File: src/rtl/mul_pkg.sv
// Shared definitions for the shift-and-add multiplier: FSM state encoding
// and the default operand width.
package mul_pkg;

    typedef enum logic [1:0] {
        IDLE = 2'd0,
        RUN  = 2'd1,
        DONE = 2'd2
    } state_t;

    localparam int MUL_W = 32;

endpackage

File: src/rtl/add_w.sv
// W-bit ripple-style adder with carry-in and carry-out; used as the
// datapath adder of the sequential multiplier.
module add_w #(
    parameter int W = 32
) (
    input  logic [W-1:0] a,
    input  logic [W-1:0] b,
    input  logic         cin,
    output logic [W-1:0] sum,
    output logic         cout
);

    logic [W:0] total;

    // Widen by one bit so the carry-out falls out of the addition.
    always_comb begin
        total = {1'b0, a} + {1'b0, b} + {{W{1'b0}}, cin};
        sum   = total[W-1:0];
        cout  = total[W];
    end

endmodule

File: src/rtl/shift_add_mul.sv
// Sequential unsigned multiplier: accepts two W-bit operands over a
// valid/ready handshake, performs one shift-and-add step per clock for
// exactly W cycles, then holds the 2W-bit product until it is taken.
module shift_add_mul
    import mul_pkg::*;
#(
    parameter int W = MUL_W
) (
    input  logic           clk,
    input  logic           rst_n,
    input  logic           in_valid,
    output logic           in_ready,
    input  logic [W-1:0]   a,
    input  logic [W-1:0]   b,
    output logic           out_valid,
    input  logic           out_ready,
    output logic [2*W-1:0] product,
    output logic           busy
);

    localparam int CW = $clog2(W);

    state_t        state;
    state_t        state_nxt;
    logic [W-1:0]  mcand;
    logic [W-1:0]  acc_hi;
    logic [W-1:0]  acc_lo;
    logic [CW-1:0] cnt;

    logic [W-1:0]  addend;
    logic [W-1:0]  sum;
    logic          cout;
    logic          accept;

    // Multiplicand is added only when the current multiplier LSB is set.
    always_comb begin
        addend = acc_lo[0] ? mcand : '0;
    end

    add_w #(
        .W (W)
    ) u_add (
        .a    (acc_hi),
        .b    (addend),
        .cin  (1'b0),
        .sum  (sum),
        .cout (cout)
    );

    // Next-state logic and handshake outputs.
    always_comb begin
        state_nxt = state;
        in_ready  = 1'b0;
        out_valid = 1'b0;
        busy      = 1'b0;
        unique case (state)
            IDLE: begin
                in_ready = 1'b1;
                if (in_valid) begin
                    state_nxt = RUN;
                end
            end
            RUN: begin
                busy = 1'b1;
                if (cnt == '0) begin
                    state_nxt = DONE;
                end
            end
            DONE: begin
                busy      = 1'b1;
                out_valid = 1'b1;
                if (out_ready) begin
                    state_nxt = IDLE;
                end
            end
            default: begin
                state_nxt = IDLE;
            end
        endcase
    end

    always_comb begin
        accept = in_valid && in_ready;
    end

    // State register.
    always_ff @(posedge clk or negedge rst_n) begin
        if (!rst_n) begin
            state <= IDLE;
        end else begin
            state <= state_nxt;
        end
    end

    // Datapath: load on accept, shift the (2W+1)-bit {cout,sum,acc_lo} right
    // each RUN cycle so the carry-out lands in acc_hi's MSB.
    always_ff @(posedge clk or negedge rst_n) begin
        if (!rst_n) begin
            mcand  <= '0;
            acc_hi <= '0;
            acc_lo <= '0;
            cnt    <= '0;
        end else if (accept) begin
            mcand  <= a;
            acc_hi <= '0;
            acc_lo <= b;
            cnt    <= CW'(W - 1);
        end else if (state == RUN) begin
            acc_hi <= {cout, sum[W-1:1]};
            acc_lo <= {sum[0], acc_lo[W-1:1]};
            if (cnt != '0) begin
                cnt <= cnt - 1'b1;
            end
        end
    end

    always_comb begin
        product = {acc_hi, acc_lo};
    end

endmodule
File: config.mk
export PLATFORM = ihp-sg13g2
export DESIGN_NAME = shift_add_mul
export DESIGN_NICKNAME = d
export VERILOG_FILES = /design/src/rtl/mul_pkg.sv /design/src/rtl/add_w.sv /design/src/rtl/shift_add_mul.sv
export SDC_FILE = /design/constraint.sdc
export NUM_CORES = 1
export LEC_CHECK = 0
export BUFFER_PORTS_ARGS = -buffer_cell sg13g2_buf_4
export CAP_MARGIN = 20
export CELL_PAD_IN_SITES_DETAIL_PLACEMENT = 0
export CELL_PAD_IN_SITES_GLOBAL_PLACEMENT = 1
export CORE_MARGIN = 20
export CORE_UTILIZATION = 30
export CTS_CLUSTER_SIZE = 5
export DETAILED_ROUTE_END_ITERATION = 10
export GPL_ROUTABILITY_DRIVEN = 0
export PLACE_DENSITY_LB_ADDON = 0.1
export RECOVER_POWER = 25
export SETUP_SLACK_MARGIN = 0.4
export SYNTH_ARGS = -nofsm -noshare
export SYNTH_HDL_FRONTEND = slang
export SYNTH_HIERARCHICAL = 1
export SYNTH_SLANG_ARGS = --single-unit
File: constraint.sdc
create_clock -name clk -period 4.8 [get_ports clk]
set_input_delay 0.48 -clock clk [delete_from_list [all_inputs] [get_ports clk]]
set_output_delay 0.48 -clock clk [all_outputs]
set_load 0.05 [all_outputs]
* Word-level counts from Yosys, hierarchy flattened
Index checks and enable logic that the tools add are counted.
** Word-level totals
- Flip-flop bits (word level) :: 103
- Input bits :: 68
- Output and inout bits :: 67
- Word-level logic and storage cells :: 36
** Operators by class
- Add/sub/neg operators :: 2
- Equality and inequality tests :: 5
- Muxes and demuxes :: 15
- Reductions and logical operators :: 9
** Operator list (number)
- 32-bit two-way mux :: 5
- 32-bit by 32-bit adder with 33-bit output :: 1
- 5-bit two-way mux :: 3
- 2-bit two-way mux :: 3
- 2-bit != test, second input constant :: 3
- 2-bit case mux with 3 select lines :: 1
- 5-bit zero test :: 1
- 5-bit nonzero test :: 1
- 5-bit by 1-bit subtractor with 5-bit output, second input constant :: 1
- 2-bit nonzero test :: 2
- 1-bit two-way mux :: 3
- 3-bit AND reduction :: 1
- 2-bit by 1-bit equality test with 1-bit output, second input constant :: 1
- 2-bit equality test, second input constant :: 1
- 2-bit zero test :: 1
- 2-bit AND reduction :: 1
- 2-bit OR reduction :: 1
- 1-bit logical AND :: 1

* Longest topological paths before layout
Gate-level depths: netlist of the first run.
- Depth after elaboration :: 5
- Gate-level depth with buffers :: 17
- Mapped depth without buffers :: 14

* Hierarchy
Netlist of the first run, hierarchy kept.
** By module, submodules not included
- shift_add_mul :: times used 1, cells an instance 423, area an instance 8267.0 um^2, sequential area each 5045.8 um^2
- add_w :: times used 1, cells an instance 281, area an instance 2950.0 um^2, sequential area each 0.0 um^2

* Worst setup path before layout of the first run
No wires, ideal clock.
- Path type :: flip-flop to flip-flop
- Start point :: register acc_lo[0]
- End point :: register acc_hi[24]
- Setup time :: 0.121 ns
- Arrival time :: 2.368 ns
- Required time :: 4.679 ns
- Path slack :: 2.311 ns
- Cell stages (with the launch flop) :: 17
- Buffers on the path :: 2
- Clock period less this slack :: 2.489 ns
- Cells stage by stage :: dfrbpq_1 -> buf_1 -> buf_1 -> and2_1 -> nor2_1 -> or3_2 -> o21ai_1 -> a221oi_1 -> o21ai_1 -> nand4_1 -> o21ai_1 -> a221oi_1 -> nor2_2 -> and4_2 -> nor4_2 -> inv_1 -> o21ai_1
** On the way
- Word-level cells in the longest chain between the ends :: 4
** RTL lines
- from (decl) :: RTL line shift_add_mul.sv:27 : logic [W-1:0] acc_lo;
- from (signal assigned) :: RTL line shift_add_mul.sv:110 : acc_lo <= {sum[0], acc_lo[W-1:1]};
- 32-bit two-way mux :: RTL line shift_add_mul.sv:37 : addend = acc_lo[0] ? mcand : '0;
- named net addend[3] :: RTL line shift_add_mul.sv:30 : logic [W-1:0] addend;
- 32-bit by 32-bit adder with 33-bit output :: RTL line add_w.sv:17 : total = {1'b0, a} + {1'b0, b} + {{W{1'b0}}, cin};
- named net sum[25] :: RTL line shift_add_mul.sv:31 : logic [W-1:0] sum;
- 32-bit two-way mux :: RTL line shift_add_mul.sv:108 : end else if (state == RUN) begin
- 32-bit two-way mux :: RTL line shift_add_mul.sv:103 : end else if (accept) begin
- to (signal assigned) :: RTL line shift_add_mul.sv:109 : acc_hi <= {cout, sum[W-1:1]};
- to (decl) :: RTL line shift_add_mul.sv:26 : logic [W-1:0] acc_hi;
The timed path passes the listed nets, and every way through them passes these cells. The select of a mux whose other input is x is not followed.
A chain may end at the register's enable or synchronous reset.

* Final worst setup path of the first run
- Start point :: register acc_lo[0]
- End point :: register acc_hi[30]
Same word-level chain as after synthesis.

==> results of run 1 <==
## area by class of cell
class,count,area [um^2]
Clock inverter,9,49.0
Inverter,77,419
Clock buffer,17,749
Sequential cell,103,5050
Tie cell,4,29.0
Fill cell,2333,22600
Multi-Input combinational cell,490,5240
Timing Repair Buffer,189,2290
## power by group
group / switching [mW] / total, mW / internal, mW
registers: 0.282 / 2.06 / 1.78
clock network: 0.265 / 0.771 / 0.505
logic: 1.33 / 2.27 / 0.944
total: 1.87 / 5.10 / 3.23
## cells in the final DEF, fill, tap and decap left out, types with 33 or more instances in the layout
master / instances
a22oi_1: 37
and2_1: 42
buf_1: 62
buf_4: 127
dfrbpq_1: 103
inv_1: 86
mux2_1: 33
nand2_1: 33
nand3_1: 49
o21ai_1: 103
xnor2_1: 41
## worst max-delay path: cells and delay by family (launching register included)
kind / cells / cell delay, ns
AO/OA/AOI/OAI: 7 / 1.38
AND/OR/NAND/NOR: 5 / 0.65
XOR/XNOR: 1 / 0.12
buffers and inverters: 3 / 0.35
flip-flops: 1 / 0.26
## metrics by stage
step	std cells	hold WS (ns)	utilization [%]
2_1_floorplan	707	0.284	-
3_3_place_gp	863	0.296	35.9
3_5_place_dp	863	0.311	35.9
4_1_cts	889	0.312	38.1
5_1_grt	889	0.318	37.9
6_report	889	0.311	37.9
## cells in the mapped netlist (all sizes together)
cell type  instances  area (um^2)
or3                2         27.2
mux2              33          599
or2                7         63.5
nor3              11          107
nor2b              2         18.1
nand2             33          243
xor2              23          334
or4                1         14.5
nor4               7         98.0
a22oi             37          401
nand2b            14          127
nand4              3         32.7
nor2              31          232
and3               3         38.1
inv               77          419
nand3             49          445
nand3b             3         38.1
xnor2             41          595
a21oi             20          181
and4               3         45.4
dfrbpq           103         5050
o21ai            103          934
tielo              1         7.26
and2              42          383
a221oi             7          102
a21o              15          191
buf               33          495
## final timing paths
check                      startpoint    endpoint  slack, ns  cells after the start
min reg2reg                acc_lo[21]  acc_lo[21]       0.31                      2
max in group asynchronous       rst_n   mcand[12]       3.01                      6
max                         acc_lo[0]  acc_hi[30]       1.92                     16
min                        acc_lo[21]  acc_lo[21]       0.31                      2
max reg2reg                 acc_lo[0]  acc_hi[30]       1.92                     16
min in group asynchronous       rst_n   acc_lo[7]       0.51                      1
## state kept, by name (all words and copies together), names as in the netlist
signal / count
mcand: 32
acc_lo: 32
acc_hi: 32
cnt: 5
state: 2
## kinds of logic (layout without fill, tap and decap cells)
group / Yosys count / in the layout
AND/OR/NAND/NOR: 211 / 211
buffers and inverters: 110 / 292
XOR/XNOR: 64 / 64
flip-flops: 103 / 103
other: 1 / 4
AO/OA/AOI/OAI: 182 / 182
multiplexers: 33 / 33
## routing by layer
metal	track usage [%]	vias up	wire length, um
Metal1	-	2840	-
Metal2	14.3	2357	12800
Metal3	10.8	64	12000
Metal4	0.0161	0	276
Metal5	0	-	0
==> results by group, run 1 <==
Outcome
  – Status: finished with violations
  – Failing checks: max-fanout violations

Floorplanning
  – Initial Util: 30.8%
  – Tap Count: 0
  – Top-level port count: 135
  – Die X: 233 um
  – Area of the core: 36500 um^2
  – Die area: between 50000 and 60000 um^2
  – FP Rows: 50
  – Die Y: 233 um

Power
  – Static Leakage: 1500 nW
  – Final Power: 5.10 mW
  – Max IR drop VDD: 3.92 mV
  – Cell area power density: 369 nW/um^2

Clock network
  – Number of hold buffers added after cts: 0
  – Post-CTS setup buffers: 0
  – CTS tree: done
  – CTS Buf Count: 17
  – CTS sink count: 103
  – Clk slew on worst S/H paths: 0.03 ns
  – Clk buf depth: 2
  – H-tree Lvls: 4
  – Worst skew pair latency: 0.30 ns
  – Clk root buf: buf_8
  – PostCTS Resize Cnt: 0

Worst hold path
  – Hold crit path type: reg -> reg

Final layout
  – Nets@finish: 950
  – Antenna Cells: 0
  – Synth-to-Final Area Change: 23.3%
  – Final instance area: 13800 um^2
  – Share of layout cells above drive strength 1: ~17%

STA
  – Peak Freq: roughly 350 MHz
  – Max-fanout violation count: 1
  – Tcrit/Tclk final: 60.0%
  – Slew @ Worst Pin: 0.378 ns
  – Worst setup margin: around 1.9 ns
  – Setup violations, final: 0
  – Worst slew margin: 84.9%
  – RSZ-0062 raised after global routing: false
  – Tmin final: 2.88 ns
  – Clock Skews: around 0.0043 ns
  – Final Hold Viols: 0
  – Setup TNS Final: 0 ns
  – Slew Limit Fails: 0

Route
  – # DRC: 0
  – Detailed Route Iter0 Violations: 209
  – Routed vias: between 5000 and 6000
  – Antenna-violating nets left: 0
  – Detailed Route WL: ~25000 um
  – Vias/cell: 5.92
  – Routed WL per cell: ~28 um
  – Drt pass-1 iters: 4

Critical path
  – WS Path Type: reg -> reg
  – CP peak stage delay: 0.37 ns
  – Crit path max fanout: 8
  – Worst setup EP type: flip-flop
  – Slowest CP cell: a221oi_1
  – Worst Path Required: 4.97 ns
  – CP startpoint kind: flip-flop
  – Critical path data arrival time: just over 3 ns
  – Crit-path cells: buf_1 > buf_1 > and2_1 > and2_1 > nor3_1 > a221oi_1 > a221oi_1 > nor2_1 > a221oi_1 > a21oi_1 > a21oi_1 > nor3_1 > a21oi_1 > xnor2_1 > inv_1 > o21ai_1

Placement
  – I/O Buffers: 134
  – Placed cell area: between 10000 and 15000 um^2
  – Placement Setup Slack: around 1.9 ns
  – Hpwl dp: 20500 um

Synthesis
  – Largest family of logic cells by synthesized area: simple AND/OR/NAND/NOR gates
  – Ys Warns: 4
  – Xor-xnor portion of the synthesized cell area: 8.28%
  – Mapped Area: 11200 um^2
  – Distinct cells, synth: 38
  – Cell count after synthesis: 704
  – Syn avg cell area: 15.9 um^2
  – Mux share of post-synthesis cell area: approximately 5.3%
  – Complex-gate fraction of the synthesized area: between 10% and 20%
  – Simple-Gate Fraction of Synth Area: 17.0%
  – Yosys reg bits: slightly above 100
  – Post-synthesis sequential area ratio: 45.0%

Global routing
  – Initial antenna violation count: 0
  – Vias in the first global route: ~5600
  – First-pass GRT wire length: 38500 um
  – GRT Overall Usage: 6.18%
  – Largest net degree at the start of global routing: 17
  – GRT overflow: 0

Job
  – Max-cap violations: 0
(Power assumes the default switching activity.)
==> inputs of run 2 (changes only) <==
==> constraint.sdc (replaced) <==
create_clock -name clk -period 2.4 [get_ports clk]
set_input_delay 0.24 -clock clk [delete_from_list [all_inputs] [get_ports clk]]
set_output_delay 0.24 -clock clk [all_outputs]
set_load 0.05 [all_outputs]
==> run 2 against run 1 <==
Net effect: the flow still finishes with violations (max-fanout violations); critical path type unchanged; clock skew increased by 0.010 ns; critical endpoint is now acc_hi[24]; combinational power increased by 120%; largest power group unchanged; sequential share of layout area fell by 1.8 points; worst setup slack worse by 1.8 ns.
==> results by group, run 2 (same netlist as run 1, synthesis figures left out) <==
Floorplanning
  – Top-level port count: ~140
  – Tap Count: 0
  – FP Rows: 50
  – Die Y: 233 um
  – Initial Util: ~31%
  – Die area: approximately 54000 um^2
  – Area of the core: 36500 um^2
  – Die X: 233 um

Global routing
  – GRT Overall Usage: 6.36%
  – Initial antenna violation count: 0
  – Vias in the first global route: between 5000 and 6000
  – GRT overflow: 0
  – First-pass GRT wire length: approximately 40000 um
  – Largest net degree at the start of global routing: 17

Clock network
  – H-tree Lvls: 4
  – CTS tree: done
  – Clk slew on worst S/H paths: ~0.03 ns
  – CTS sink count: 103
  – CTS Buf Count: 17
  – Worst skew pair latency: 0.31 ns
  – Clk root buf: buf_8
  – Clk buf depth: 2

STA
  – Tcrit/Tclk final: a little over nine tenths
  – Setup violations, final: 0
  – Worst slew margin: 86.7%
  – Final Hold Viols: 0
  – Tmin final: around 2.3 ns
  – Slew @ Worst Pin: 0.333 ns
  – Peak Freq: approximately 430 MHz
  – Max-fanout violation count: 1
  – Setup TNS Final: 0 ns
  – Slew Limit Fails: 0
  – RSZ-0062 raised after global routing: true
  – Clock Skews: 0.0145 ns

Route
  – Antenna-violating nets left: 0
  – Detailed Route WL: 26100 um
  – Detailed Route Iter0 Violations: 213
  – Drt pass-1 iters: 4
  – # DRC: 0
  – Vias/cell: 5.78
  – Metal3 wire length: 12100 um
  – Metal2 WL: around 14000 um
  – Routed vias: around 5500
  – Routed WL per cell: 27.6 um
  – Routed wl Metal4: 264 um

Job
  – Max-cap violations: 0

Power
  – Cell area power density: 736 nW/um^2
  – Max IR drop VDD: 5.27 mV
  – Static Leakage: between 1000 and 1500 nW
  – Final Power: 10.7 mW

Final layout
  – Largest registers: acc_hi: 32 flops, acc_lo: 32 flops, mcand: 32 flops
  – Filler instances: 2304
  – Commonest non-fill, non-tap cell in the layout: buf_4
  – Multi-input gate area: ~5400 um^2
  – Synth-to-Final Area Change: 29.7%
  – Seq. cell area: 5050 um^2
  – Most frequent cells in the layout: 135 x buf_4, 103 x o21ai_1, 102 x dfrbpq_1, 93 x buf_1, 85 x inv_1
  – Nets@finish: ~1000
  – Antenna Cells: 0
  – Share of layout cells above drive strength 1: 22.9%

Critical path
  – Critical path data arrival time: 2.50 ns
  – Crit path max fanout: 4
  – CP startpoint kind: flip-flop
  – Worst setup EP type: flip-flop
  – WS Path Type: reg -> reg
  – Worst Path Required: about 2.6 ns

Outcome
  – Status: finished with violations
  – Failing checks: max-fanout violations

Worst hold path
  – Hold crit path type: in -> reg

Placement
  – I/O Buffers: 134
  – Hpwl dp: just over 20000 um
-- run 2: cell types whose count changed in the layout (fill, tap and decap cells not counted), moves of 2 or more --
cell and change:
buf_1 +31, nand2_2 +4, and2_2 +15, nor2_2 +6, nor2_1 -6, buf_4 +8, a21oi_1 -8, and2_1 -15
a21oi_2 +8, nor3_2 +2, nand2_1 -4, buf_2 +13, buf_8 +5, nor3_1 -2
-- run 2: final timing paths --
check                             endpoint  cells past startpoint       from  slack [ns]
worst max-delay path            acc_hi[24]                     18  acc_lo[0]        0.07
worst min-delay path              state[1]                      2  out_ready         0.1
worst max register to register  acc_hi[24]                     18  acc_lo[0]        0.07
worst min register to register      cnt[4]                      2     cnt[4]        0.31
max in group asynchronous        mcand[17]                      4      rst_n        1.38
min in group asynchronous       acc_lo[16]                      1      rst_n        0.26
-- run 2: final cells by class --
class / count / share of cell area [%]
inverters: 77 / 2.89
multi-input cells: 490 / 37.0
tie cells: 4 / 0.200
clock buffers: 17 / 5.15
repair buffers: 246 / 19.7
flip-flops and latches: 103 / 34.7
clock inverters: 9 / 0.337
-- run 2: through the flow --
stage          setup slack [ns]  instances  utilization, %  cell area [um^2]  hold slack [ns]
2_1_floorplan             0.110        707               -             11300            0.284
3_3_place_gp             0.0481        873            36.3             13200            0.301
3_5_place_dp            -0.0618        873            36.3             13200            0.306
4_1_cts                  0.0974        927            39.1             14300           0.0836
5_1_grt                  -0.159        946            39.9             14500           0.0450
6_report                 0.0720        946            39.9             14500           0.0971
-- run 2: where the power goes --
part / total, mW / internal [mW] / switching (mW)
registers: 4.14 / 3.56 / 0.579
clock network: 1.55 / 1.01 / 0.537
logic: 5.01 / 2.20 / 2.81
-- run 2: worst max-delay path, stage by stage, from the launching register on --
cell and delay, ns:
dfrbpq_2 0.22, buf_2 0.10, and2_2 0.11, nor2_2 0.04, or3_2 0.18, o21ai_1 0.17
a221oi_1 0.14, buf_2 0.12, buf_2 0.08, o21ai_1 0.13, nand4_1 0.15, o21ai_1 0.18
a221oi_1 0.12, nor2_2 0.12, buf_2 0.11, a21oi_2 0.03, nor4_2 0.08, inv_1 0.05
o21ai_1 0.07
-- run 2: routing by layer --
| metal | track usage, % | share of wire [%] | vias up |
|---|---|---|---|
| Metal1 | - | - | 2966 |
| Metal2 | 15.0 | 53 | 2437 |
| Metal3 | 10.9 | 46 | 65 |
| Metal4 | 0 | 1.0 | 0 |
| Metal5 | 0 | 0 | - |
-- run 2: repair_timing --
action                     4_1_cts  5_1_grt
resized for setup               14       32
hold buffers                     0        0
pin swaps                       13       28
setup endpoints to repair       18       23
setup buffers                   28       19
